**src/rtl/dp_acc_4_pkg.sv**
```systemverilog
`default_nettype none
// ============================================================================
// Module      : dp_acc_4_pkg
// Description : Iteration constants shared by the 16-sample accumulator
//               datapath and its controller.
// Revision    : 1.0 - initial release
// ============================================================================
package dp_acc_4_pkg;

    localparam int unsigned ITR_W    = 4;
    localparam int unsigned N_ITER   = 16;
    localparam logic [3:0]  ITR_LAST = 4'd15;
    localparam int unsigned DEF_DW   = 8;

    // Accumulator width needed so N_ITER unsigned samples of width dw never overflow.
    function automatic int unsigned sum_width(input int unsigned dw);
        return dw + ITR_W;
    endfunction

endpackage : dp_acc_4_pkg
`default_nettype wire

```
**src/rtl/dp_acc_4_cnt_itr_4.sv**
```systemverilog
`default_nettype none
// ============================================================================
// Module      : cnt_itr_4
// Description : 4-bit iteration counter, synchronous clear dominates enable,
//               wraps 15 -> 0 silently.
// Revision    : 1.0 - initial release
// ============================================================================
module cnt_itr_4
    import dp_acc_4_pkg::*;
(
    input  logic             clk,
    input  logic             rst,
    input  logic             clr,
    input  logic             en,
    output logic [ITR_W-1:0] itr
);

    logic [ITR_W-1:0] r_itr;

    always_ff @(posedge clk) begin
        if (rst || clr) begin
            r_itr <= '0;
        end else if (en) begin
            r_itr <= r_itr + 1'b1;
        end
    end

    assign itr = r_itr;

endmodule : cnt_itr_4
`default_nettype wire

```
**src/rtl/dp_acc_4.sv**
```systemverilog
`default_nettype none
// ============================================================================
// Module      : dp_acc_4
// Description : Clears on init, accumulates one sample per ld, captures the
//               sum on fin into a valid/ack output register with sticky overrun.
// Revision    : 1.0 - initial release
// ============================================================================
module dp_acc_4
    import dp_acc_4_pkg::*;
#(
    parameter int unsigned DW = DEF_DW,
    parameter int unsigned SW = sum_width(DW)
) (
    input  logic             clk,
    input  logic             rst,
    input  logic             init,
    input  logic             ld,
    input  logic             fin,
    input  logic [DW-1:0]    data_in,
    input  logic             out_ack,
    output logic [ITR_W-1:0] itr,
    output logic [SW-1:0]    sum_out,
    output logic             out_valid,
    output logic             overrun
);

    logic [SW-1:0] r_acc;
    logic [SW-1:0] r_sum;
    logic          r_valid;
    logic          r_overrun;
    logic [SW-1:0] w_sample;

    assign w_sample = {{(SW-DW){1'b0}}, data_in};

    cnt_itr_4 u_cnt_itr (
        .clk (clk),
        .rst (rst),
        .clr (init),
        .en  (ld),
        .itr (itr)
    );

    always_ff @(posedge clk) begin
        if (rst) begin
            r_acc <= '0;
        end else if (init) begin
            r_acc <= '0;
        end else if (ld) begin
            r_acc <= r_acc + w_sample;
        end
    end

    // fin captures the pre-add accumulator even if ld is active on the same edge.
    always_ff @(posedge clk) begin
        if (rst) begin
            r_sum     <= '0;
            r_valid   <= 1'b0;
            r_overrun <= 1'b0;
        end else if (fin) begin
            r_sum   <= r_acc;
            r_valid <= 1'b1;
            if (r_valid && !out_ack) begin
                r_overrun <= 1'b1;
            end
        end else if (out_ack) begin
            r_valid <= 1'b0;
        end
    end

    assign sum_out   = r_sum;
    assign out_valid = r_valid;
    assign overrun   = r_overrun;

endmodule : dp_acc_4
`default_nettype wire

```
**config.mk**
```make
export PLATFORM = ihp-sg13g2
export DESIGN_NAME = dp_acc_4
export DESIGN_NICKNAME = d
export VERILOG_FILES = /design/src/rtl/dp_acc_4_pkg.sv /design/src/rtl/dp_acc_4_cnt_itr_4.sv /design/src/rtl/dp_acc_4.sv
export SDC_FILE = /design/constraint.sdc
export NUM_CORES = 1
export LEC_CHECK = 0
export BUFFER_PORTS_ARGS = -buffer_cell sg13g2_buf_2
export CELL_PAD_IN_SITES_DETAIL_PLACEMENT = 1
export CELL_PAD_IN_SITES_GLOBAL_PLACEMENT = 1
export CORE_ASPECT_RATIO = 0.9
export CORE_MARGIN = 24
export CORE_UTILIZATION = 48
export CTS_BUF_LIST = sg13g2_buf_8
export CTS_CLUSTER_SIZE = 5
export DETAILED_ROUTE_END_ITERATION = 8
export PLACE_DENSITY_LB_ADDON = 0.1
export REMOVE_ABC_BUFFERS = 1
export SLEW_MARGIN = 40
export SYNTH_ARGS = -nofsm -noshare
export SYNTH_HDL_FRONTEND = slang
export SYNTH_SLANG_ARGS = --single-unit
```
**constraint.sdc**
```tcl
create_clock -name clk -period 4.4 [get_ports clk]
set_clock_uncertainty 0.1 [all_clocks]
set_input_delay 0.22 -clock clk [delete_from_list [all_inputs] [get_ports clk]]
set_output_delay 0.22 -clock clk [all_outputs]
set_load 0.005 [all_outputs]
```
**After elaboration in Yosys (flattened, before gate mapping)**

Cells that the tools add are included.
Widths: inputs -> output; s select.

- Reductions and logical operators: 6
- Add/sub/neg operators: 2
- Multiplexer cells: 2

Operators with widths:

| cell | number |
|---|---|
| $add 12x8->12 | 1 |
| $add 4x1->4 const B | 1 |
| $mux 1 | 2 |
| $reduce_and 2->1 | 1 |
| $reduce_bool 2->1 | 1 |
| $reduce_or 2->1 | 1 |
| $logic_and 1x1->1 | 1 |
| $logic_not 1->1 | 1 |
| $logic_or 1x1->1 | 1 |

- Register bits: 30
- Output and inout bits: 18

**Longest topological paths before layout**

Gate-level depths: netlist of the first run.

- Word-level depth: 3
- Gate-level depth with buffers: 7
- Depth with buffers taken out: 7

**Hierarchy**

A second synthesis of the first run with hierarchy kept.

- Cell total of the unflattened synthesis: 191
- Area total of the unflattened synthesis: 2971.9 µm²

Modules (own cells, without submodules):

| module | area an instance (µm²) | seq. area each (µm²) | cells an instance | instances |
|---|---|---|---|---|
| dp_acc_4 | 2639.9 | 1273.7 | 175 | 1 |
| cnt_itr_4 | 332.0 | 196.0 | 16 | 1 |

**Least setup slack after synthesis of the first run**

Ideal clock, no wire load.

- Path type: flip-flop to flip-flop
- From: register r_acc[1]
- To: register r_acc[11]
- Arrival: 1.189 ns
- Slack: 2.989 ns
- Stages on the path, launching flop included: 8
- Cell sequence: dfrbpq_1 -> nor2_1 -> o21ai_1 -> a221oi_1 -> a221oi_1 -> nand4_1 -> xor2_1 -> nor2_1

- Cells in the longest elaborated chain, start to end: 1

Ends and longest elaborated chain:

| item | RTL line | text |
|---|---|---|
| from (decl) | dp_acc_4.sv:27 | `logic [SW-1:0] r_acc;` |
| from (signal assigned) | dp_acc_4.sv:49 | `r_acc <= r_acc + w_sample;` |
| $add 12x8->12 | dp_acc_4.sv:49 |  |

No other way between the ends.
A chain may end at the register's enable or synchronous reset.

**Worst setup path after layout of the first run**

Ends and elaborated chain as after synthesis.

==> results of run 1 <==
[kinds of logic (layout without fill, tap and decap cells)]
family                 count (synthesis)  count (layout)  share of synthesized area [%]
AO/OA/AOI/OAI                         37              37                          12.58
XOR/XNOR                              16              16                          7.858
buffers and inverters                 13              56                          2.824
flip-flops                            30              30                          49.73
multiplexers                           1               1                         0.6139
other                                  1              30                         0.2456
AND/OR/NAND/NOR                       93              93                          26.15
[metrics by stage]
step	hold slack (ns)	utilization [%]	worst slack, ns
final	0.1808	62.03	2.723
after global routing	0.1736	62.03	2.549
after CTS	0.1728	62.03	2.733
after detailed placement	0.1964	58.26	2.698
after global placement	0.1714	58.26	2.808
after floorplan	0.1681	-	2.986
[sequential cells by signal, summed over array words and instances (netlist names)]
register,flops
overrun,1
out_valid,1
r_acc,12
u_cnt_itr.itr,4
sum_out,12
[power groups by stage]
stage | sequential (mW) | combinational (mW) | clock [mW]
2_1_floorplan | 0.383 | 0.0246 | 0
3_3_place_gp | 0.384 | 0.0405 | 0
3_5_place_dp | 0.385 | 0.0428 | 0
4_1_cts | 0.382 | 0.0430 | 0.233
5_1_grt | 0.383 | 0.0492 | 0.247
6_report | 0.382 | 0.0436 | 0.228
[area by class of cell]
type                    instances  area (um2)
multi-input cells             147        1395
clock inverters                 2       10.89
repair buffers                 39       339.3
tie cells                      30       217.7
flip-flops and latches         30        1470
inverters                       6       32.66
fillers                       427        2252
clock buffers                   9       212.3
[layer usage]
metal / GRT usage [%] / vias to the layer above / routed length [um]
Metal5: 0 / - / 0
Metal4: 0 / 0 / 132
Metal3: 8.417 / 25 / 2646
Metal2: 14.17 / 674 / 3323
Metal1: - / 776 / -
[worst register-to-register path, stage by stage (launching register included)]
cell and delay, ns:
dfrbpq_1 0.26, a22oi_1 0.19, nor2_2 0.10, a221oi_1 0.20
a221oi_1 0.34, nand4_1 0.19, xor2_1 0.13, nor2_1 0.06
[cell usage in the layout, fill, tap and decap left out, drive strengths merged]
master / n
nand3: 7
nand2b: 17
nand3b: 1
nand2: 27
tiehi: 30
a21oi: 16
nand4: 4
o21ai: 12
a221oi: 4
nor2: 25
xnor2: 6
or3: 1
dfrbpq: 30
xor2: 10
and2: 4
mux2: 1
buf: 48
nor2b: 1
a22oi: 2
or2: 3
and3: 1
a21o: 3
inv: 8
nor3: 2
[final timing paths]
path,start,endpoint,slack [ns]
worst max-delay path,r_acc[1]$_SDFFE_PP0P_,r_acc[11]$_SDFFE_PP0P_,2.72
worst min-delay path,out_ack,out_valid$_SDFFE_PP0P_,0.18
worst max register to register,r_acc[1]$_SDFFE_PP0P_,r_acc[11]$_SDFFE_PP0P_,2.72
worst min register to register,overrun$_SDFFE_PP0P_,overrun$_SDFFE_PP0P_,0.20
==> summary.txt, run 1 <==
Die
  • FP Rows: 19
  • Die Span X: 130.7 um
  • Initial core utilization: 49.85%
  • Core ar.: 5929 um2
  • Ports: 32
  • Tap Cells: 0
  • Total Die Area: 16,010 um2
  • Die H: between 100 and 150 um

Pwr
  • Flop pwr share: 58.5%
  • Net Sw Frac: 16.34%
  • Pleak: approximately 130 nW
  • Power, Total: 0.6536 mW
  • VDD IR max: 0.8967 mV
  • Combinational Power Share: 6.7%
  • Clock power share: 34.9%
  • PwrDens: ~180 nW/um2
  • Int Pwr: 0.5467 mW
  • P_sw: 0.1068 mW

Worst setup path
  • Worst-path fanout max: 6
  • Crit Path Category: reg -> reg
  • R2R cell count: 7
  • Crit path max-delay cell type: a221oi_1
  • Setup crit start kind: register
  • CP required: 4.34 ns
  • Crit path largest cell delay: roughly 0.33 ns
  • Critical path endpoint category: register
  • Crit path DAT: 1.62 ns
  • Buf/Inv on CP: 0
  • Crit path cell chain: a22oi_1 > nor2_2 > a221oi_1 > a221oi_1 > nand4_1 > xor2_1 > nor2_1
  • Most frequent CP cell: a221oi_1
  • Top cell family by delay on the critical path: compound AO/OA/AOI/OAI gates
  • Critical path depth: 7

Synthesis
  • Post-Syn Area: approximately 3000 um2
  • Top post-synthesis cells by count: dfrbpq_1, nand2_1, nor2_1
  • Mean Syn Cell Area: 15.47 um2
  • Synth warn: 1
  • Post-Syn Instances: 191
  • Yosys reg bits: 30
  • Top cell type's share of synthesized area: 49.73%
  • Cell taking the most area after synthesis: dfrbpq_1
  • Synth Flop Type: dfrbpq_1
  • Most frequent cell after synthesis: dfrbpq_1
  • Seq/Total Area, Yosys: about half
  • Yosys cell types: 26
  • Dominant cells by area after synthesis: dfrbpq_1, nand2_1, nor2_1

Placement
  • Routability congestion estimate: 0.5120
  • # port buffers: 31
  • Post-DP Area: 3455 um2
  • Post-DP HPWL: between 4000 and 5000 um
  • Placed cell count: 252

Clocking
  • Setup bufs post-CTS: 0
  • Sink Count: 30
  • Clk pin slew, worst setup/hold paths: approximately 0.030 ns
  • H-tree depth: 3
  • Post-CTS Resized: 0
  • Max Root-Sink Buffers: 2
  • CTS root buffer: buf_8
  • Clock Latency Late Sink: ~0.16 ns
  • # hold bufs at CTS: 0
  • CTS buffer count: 9
  • TritonCTS clock tree: built

Finish
  • # nets final: 277
  • Area growth syn-to-layout: 24.43%
  • Non-filler cells, final: 263
  • Antenna cells: 0
  • Post-route cell area: 3678 um2
  • Share of cells above drive strength 1: between 10% and 20%

Job
  • Max-cap violations: 0

GRT
  • Vias in the first global route: ~1,600
  • Total GRT Usage: 5.486%
  • Initial antenna violation count: 0
  • Largest net degree at the start of global routing: 9
  • Grt ovf: 0
  • First-pass GRT wire length: 9957 um

Min path
  • Class of the worst hold path: in -> reg
  • Hold path depth: 4

Routing
  • WL final: 6102 um
  • Vias: 1,475
  • Vias per std cell: 5.608
  • WL/cell: 23.20 um
  • DR iter-0 viols: 142
  • DRC: 0
  • TritonRoute pass-1 iters: 4
  • Antenna Violating Nets Remaining: 0

Timing
  • Slew headroom: 83.94%
  • Unrepaired setup endpoints after global routing: no
  • Slew Viols, Final: 0
  • Tmin final: 1.677 ns
  • Fin. Hold Viols: 0
  • Least-Margin Pin Slew: just over 0.4 ns
  • Crit share post-route: 38.12%
  • Final setup viols: 0
  • Max-fanout violation count: 0
  • Setup_tns: 0 ns
  • Fmax: 596.2 MHz

Run status
  • Status: complete, no violations
Power figures use the tool's default switching activity.
==> run 2: changes to the inputs <==
CORE_UTILIZATION = 45   (was 48)
clock period = 1.65 ns   (was 4.4 ns; I/O delays follow)
==> run 2 against run 1 <==
Non-clock buffer count is 4 higher. Utilization is 1.3 points lower. First-iteration DRC count is 70% lower. Fmax is 10% higher. Register-to-register slack worse by 2.6 ns. Wire length is 2.1% lower. Critical endpoint is now r_acc[7]$_SDFFE_PP0P_. Largest power group unchanged.
==> summary.txt, run 2 (same netlist as run 1, synthesis figures left out) <==
Run status
  • Status: complete, no violations

GRT
  • Grt ovf: 0
  • Largest net degree at the start of global routing: 9
  • Gr busiest metal: Metal2
  • Vias in the first global route: 1,542
  • Initial antenna violation count: 0
  • GR Metal3 Demand/Resource: 8.093%
  • Metal4 GRT Util: 0.2474%
  • First-pass GRT wire length: 9518 um
  • Metal2 Track Usage GR: 13.06%
  • Total GRT Usage: 5.205%

Finish
  • Register area: about 1500 um2
  • Non-filler cells, final: 267
  • Filler cells: 431
  • # nets final: 281
  • Share of cells above drive strength 1: 15.73%
  • Commonest non-fill, non-tap cells in the layout: buf_2, dfrbpq_1, tiehi, nand2_1, nor2_1
  • Most common cell after layout, fill and taps aside: buf_2
  • Area growth syn-to-layout: 25.41%
  • Area taken by multi-input logic gates: approximately 1400 um2
  • Antenna cells: 0

Timing
  • Slew headroom: 90.44%
  • Fmax: around 660 MHz
  • Slew Viols, Final: 0
  • Max-fanout violation count: 0
  • Tmin final: 1.523 ns
  • Least-Margin Pin Slew: 0.2396 ns
  • Unrepaired setup endpoints after global routing: no
  • Fin. Hold Viols: 0
  • Crit share post-route: 92.30%
  • Final setup viols: 0
  • Setup_tns: 0 ns

Clocking
  • # hold bufs at CTS: 0
  • Clock Latency Late Sink: 0.17 ns
  • Clk pin slew, worst setup/hold paths: 0.03 ns
  • CTS root buffer: buf_8
  • Sink Count: 30
  • Max Root-Sink Buffers: 2
  • TritonCTS clock tree: built
  • CTS buffer count: 9
  • H-tree depth: 3

Pwr
  • Net Sw Frac: 16.41%
  • Combinational Power Share: 6.8%
  • Flop pwr share: 58.3%
  • VDD IR max: between 4 and 5 mV
  • PwrDens: between 400 and 500 nW/um2
  • P_sw: 0.2863 mW
  • Pleak: 139.2 nW
  • Clock power share: 34.9%
  • Int Pwr: around 1.5 mW

Placement
  • Routability congestion estimate: 0.5159
  • Post-DP HPWL: 4712 um
  • # port buffers: 31
  • Placed cell count: about 250

Worst setup path
  • Worst-path fanout max: 6
  • Crit path DAT: 1.47 ns
  • Worst R2R End: r_acc[7]$_SDFFE_PP0P_
  • Reg2reg start: r_acc[1]$_SDFFE_PP0P_
  • Reg2Reg Setup Slack: 0.13 ns
  • Setup crit start kind: register
  • Critical path endpoint category: register
  • R2R cell count: 8
  • CP required: 1.60 ns
  • Crit Path Category: reg -> reg

Die
  • Ports: 32
  • Tap Cells: 0
  • Initial core utilization: 48.44%
  • Total Die Area: around 17,000 um2
  • Die H: 124.9 um
  • Die Span X: 133.4 um
  • Core ar.: between 6000 and 7000 um2
  • FP Rows: 19

Min path
  • WHS Endpoint: out_valid$_SDFFE_PP0P_
  • Hold path depth: 4
  • Class of the worst hold path: in -> reg
  • Worst Hold Launch: out_ack

Job
  • Max-cap violations: 0

Routing
  • TritonRoute pass-1 iters: 4
  • DRC: 0
  • Vias: approximately 1,400
  • Vias per std cell: 5.382
  • WL final: 5972 um
  • WL/cell: 22.37 um
  • Antenna Violating Nets Remaining: 0
  • DR iter-0 viols: 43
==> run 2: cell count changes in the layout (fill, tap and decap cells not counted), sizes merged <==
cell / change
buf: +4
==> run 2: metrics by stage <==
stage | area (um2) | setup slack (ns) | power, mW | util (%) | hold WS, ns
after floorplan | 3115 | 0.2359 | 1.088 | - | 0.03522
after global placement | 3469 | 0.2088 | 1.134 | 56.85 | 0.1718
after detailed placement | 3469 | 0.1083 | 1.140 | 56.85 | 0.1921
after CTS | 3692 | 0.09816 | 1.751 | 60.51 | 0.04822
after global routing | 3707 | 0.04000 | 1.806 | 60.75 | 0.05002
final | 3707 | 0.1270 | 1.745 | 60.75 | 0.04556
==> run 2: critical path: stages (launching register included) <==
cell and delay, ns:
dfrbpq_1 0.23, nor2_1 0.16, o21ai_1 0.12, a221oi_1 0.20, buf_1 0.18, a221oi_1 0.12, xor2_1 0.13, a21oi_1 0.09
nand2b_1 0.07
==> run 2: repair_timing <==
item / in CTS / in global routing
endpoints found under the setup margin: 0 / 2
setup buffers: 0 / 2
resized for setup: 0 / 0
hold endpoints to repair: 0 / 0
==> run 2: how the worst max path moves through the flow <==
stage	from	to	cells after the start	slack [ns]
detailed placement	r_acc[1]$_SDFFE_PP0P_	r_acc[11]$_SDFFE_PP0P_	7	0.11
global route	r_acc[1]$_SDFFE_PP0P_	r_acc[11]$_SDFFE_PP0P_	7	0.04
floorplan	r_acc[1]$_SDFFE_PP0P_	r_acc[11]$_SDFFE_PP0P_	7	0.24
CTS	r_acc[1]$_SDFFE_PP0P_	r_acc[11]$_SDFFE_PP0P_	7	0.1
global placement	r_acc[1]$_SDFFE_PP0P_	r_acc[11]$_SDFFE_PP0P_	7	0.21
finish	r_acc[1]$_SDFFE_PP0P_	r_acc[7]$_SDFFE_PP0P_	8	0.13
==> run 2: metal layers <==
layer / up-vias / wire (um)
Metal3: 12 / 2635
Metal4: 0 / 82
Metal5: - / 0
Metal1: 783 / -
Metal2: 642 / 3254
==> run 2: power groups by stage <==
| stage | combinational [mW] | sequential [mW] | clock (mW) |
|---|---|---|---|
| 6_report | 0.118 | 1.02 | 0.610 |
| 3_3_place_gp | 0.111 | 1.02 | 0 |
| 5_1_grt | 0.133 | 1.02 | 0.655 |
| 2_1_floorplan | 0.0654 | 1.02 | 0 |
| 3_5_place_dp | 0.116 | 1.02 | 0 |
| 4_1_cts | 0.117 | 1.02 | 0.618 |
==> run 2: final cells by class <==
cell class	count	area share, %
Multi-Input combinational cell	147	37.64
Tie cell	30	5.874
Timing Repair Buffer	43	9.936
Sequential cell	30	39.65
Inverter	6	0.8811
Clock buffer	9	5.727
Clock inverter	2	0.2937
==> run 3: changes to the inputs <==
CORE_UTILIZATION = 36   (was 45)
CTS_BUF_LIST = not set   (was sg13g2_buf_8)
==> run 3 against run 2 <==
Via count shrank 2.2%. Worst setup slack gained 0.018 ns. Sequential cell count is the same. Worst hold slack lost 0.044 ns. Non-clock buffer count grew 4. Clock power shrank 37%.
==> summary.txt, run 3 (same netlist as run 1, synthesis figures left out) <==
Timing
  • Slew Viols, Final: 0
  • Fmax: 664.6 MHz
  • Least-Margin Pin Slew: 0.1778 ns
  • Setup_tns: 0 ns
  • Max-fanout violation count: 0
  • Tmin final: 1.505 ns
  • Slew headroom: 92.91%
  • Final worst slack: roughly 0.15 ns
  • Fin. Hold Viols: 0
  • Final setup viols: 0
  • Crit share post-route: 91.19%
  • Unrepaired setup endpoints after global routing: no
  • WHS: 0.001473 ns

Clocking
  • Clk pin slew, worst setup/hold paths: 0.04 ns
  • CTS root buffer: buf_4
  • Clock Latency Late Sink: 0.23 ns
  • H-tree depth: 3
  • CTS buffer count: 9
  • TritonCTS clock tree: built
  • Sink Count: 30
  • Max Root-Sink Buffers: 2

Placement
  • Routability congestion estimate: 0.4905
  • # port buffers: 31
  • Post-DP HPWL: 4578 um
  • Place WS: 0.04888 ns

Worst setup path
  • CP required: ~1.7 ns
  • Setup crit start kind: input pin
  • Critical path endpoint category: register
  • Crit Path Category: in -> reg
  • Worst-path fanout max: 3
  • Crit path DAT: 1.51 ns

Die
  • Die H: 134.0 um
  • Ports: 32
  • Tap Cells: 0
  • Die Span X: 143.5 um
  • Core ar.: 7904 um2
  • FP Rows: 22
  • Total Die Area: 19,220 um2
  • Initial core utilization: 37.40%

Routing
  • Antenna Violating Nets Remaining: 0
  • Vias per std cell: 5.185
  • WL/cell: 21.28 um
  • Vias: 1,405
  • WL final: 5767 um
  • DR iter-0 viols: 64
  • DRC: 0
  • TritonRoute pass-1 iters: 4

Finish
  • # nets final: 285
  • Share of cells above drive strength 1: 16.61%
  • Post-Route Utilization: between 40% and 50%
  • Most common cell after layout, fill and taps aside: buf_2
  • Antenna cells: 0
  • Commonest non-fill, non-tap cells in the layout: buf_2, dfrbpq_1, tiehi, nand2_1, nor2_1
  • Area growth syn-to-layout: 24.43%
  • Filler cells: 568
  • Register area: 1470 um2
  • Area taken by multi-input logic gates: 1395 um2

Job
  • Max-cap violations: 0

GRT
  • Largest net degree at the start of global routing: 9
  • Total GRT Usage: 4.462%
  • First-pass GRT wire length: 9316 um
  • Initial antenna violation count: 0
  • Vias in the first global route: roughly 1,600
  • Grt ovf: 0

Pwr
  • PwrDens: 413.0 nW/um2
  • Pleak: 252.7 nW
  • VDD IR max: 3.064 mV

Run status
  • Status: complete, no violations

Min path
  • Class of the worst hold path: in -> reg
run 3: changes by cell type in the layout (fill, tap and decap cells not counted):
cell           previous run  this run
buf_1                    12        11
dlygate4sd3_1             0         2
buf_8                     9         0
buf_4                     0         9
buf_2                    31        34
run 3: path summary, 6_finish.rpt:
path,cells past startpoint,start,endpoint,slack [ns]
max,11,data_in[0],r_acc[7]$_SDFFE_PP0P_,0.15
min,3,fin,overrun$_SDFFE_PP0P_,0.001
max reg2reg,9,r_acc[1]$_SDFFE_PP0P_,r_acc[7]$_SDFFE_PP0P_,0.16
min reg2reg,2,overrun$_SDFFE_PP0P_,overrun$_SDFFE_PP0P_,0.19
run 3: area by class of cell:
class / instances / area share, %
multi-input cells: 147 / 37.94
inverters: 6 / 0.8880
clock buffers: 9 / 3.552
repair buffers: 47 / 11.45
clock inverters: 2 / 0.2960
tie cells: 30 / 5.920
flip-flops and latches: 30 / 39.96
run 3: what timing repair did:
action | in CTS | in global routing
gates resized for setup | 0 | 0
hold buffers | 1 | 1
endpoints found under the setup margin | 0 | 5
hold endpoints to repair | 2 | 1
setup buffers | 0 | 4
run 3: critical path, stage by stage:
cell	delay, ns
dlygate4sd3_1	0.35
buf_2	0.08
nand2_1	0.08
o21ai_1	0.13
a221oi_1	0.10
buf_2	0.10
buf_2	0.09
a221oi_1	0.18
xor2_1	0.16
a21oi_1	0.08
nand2b_1	0.08
run 3: stage by stage:
stage	total power, mW	instances	instance area [um2]
after global routing	1.590	271	3678
after floorplan	1.088	213	3115
final	1.519	271	3678
after detailed placement	1.141	254	3469
after CTS	1.530	266	3627
after global placement	1.141	254	3469
run 3: report_power, final:
part           switching (mW)  total [mW]  internal, mW
clock                   0.181       0.384         0.203
sequential             0.0103        1.01          1.00
combinational          0.0673       0.121        0.0537
run 3: routing by layer:
layer / vias to the layer above / track usage, % / wire (um)
Metal1: 793 / - / -
Metal4: 0 / 0 / 13
Metal2: 608 / 10.22 / 2982
Metal5: - / 0 / 0
Metal3: 4 / 7.850 / 2771
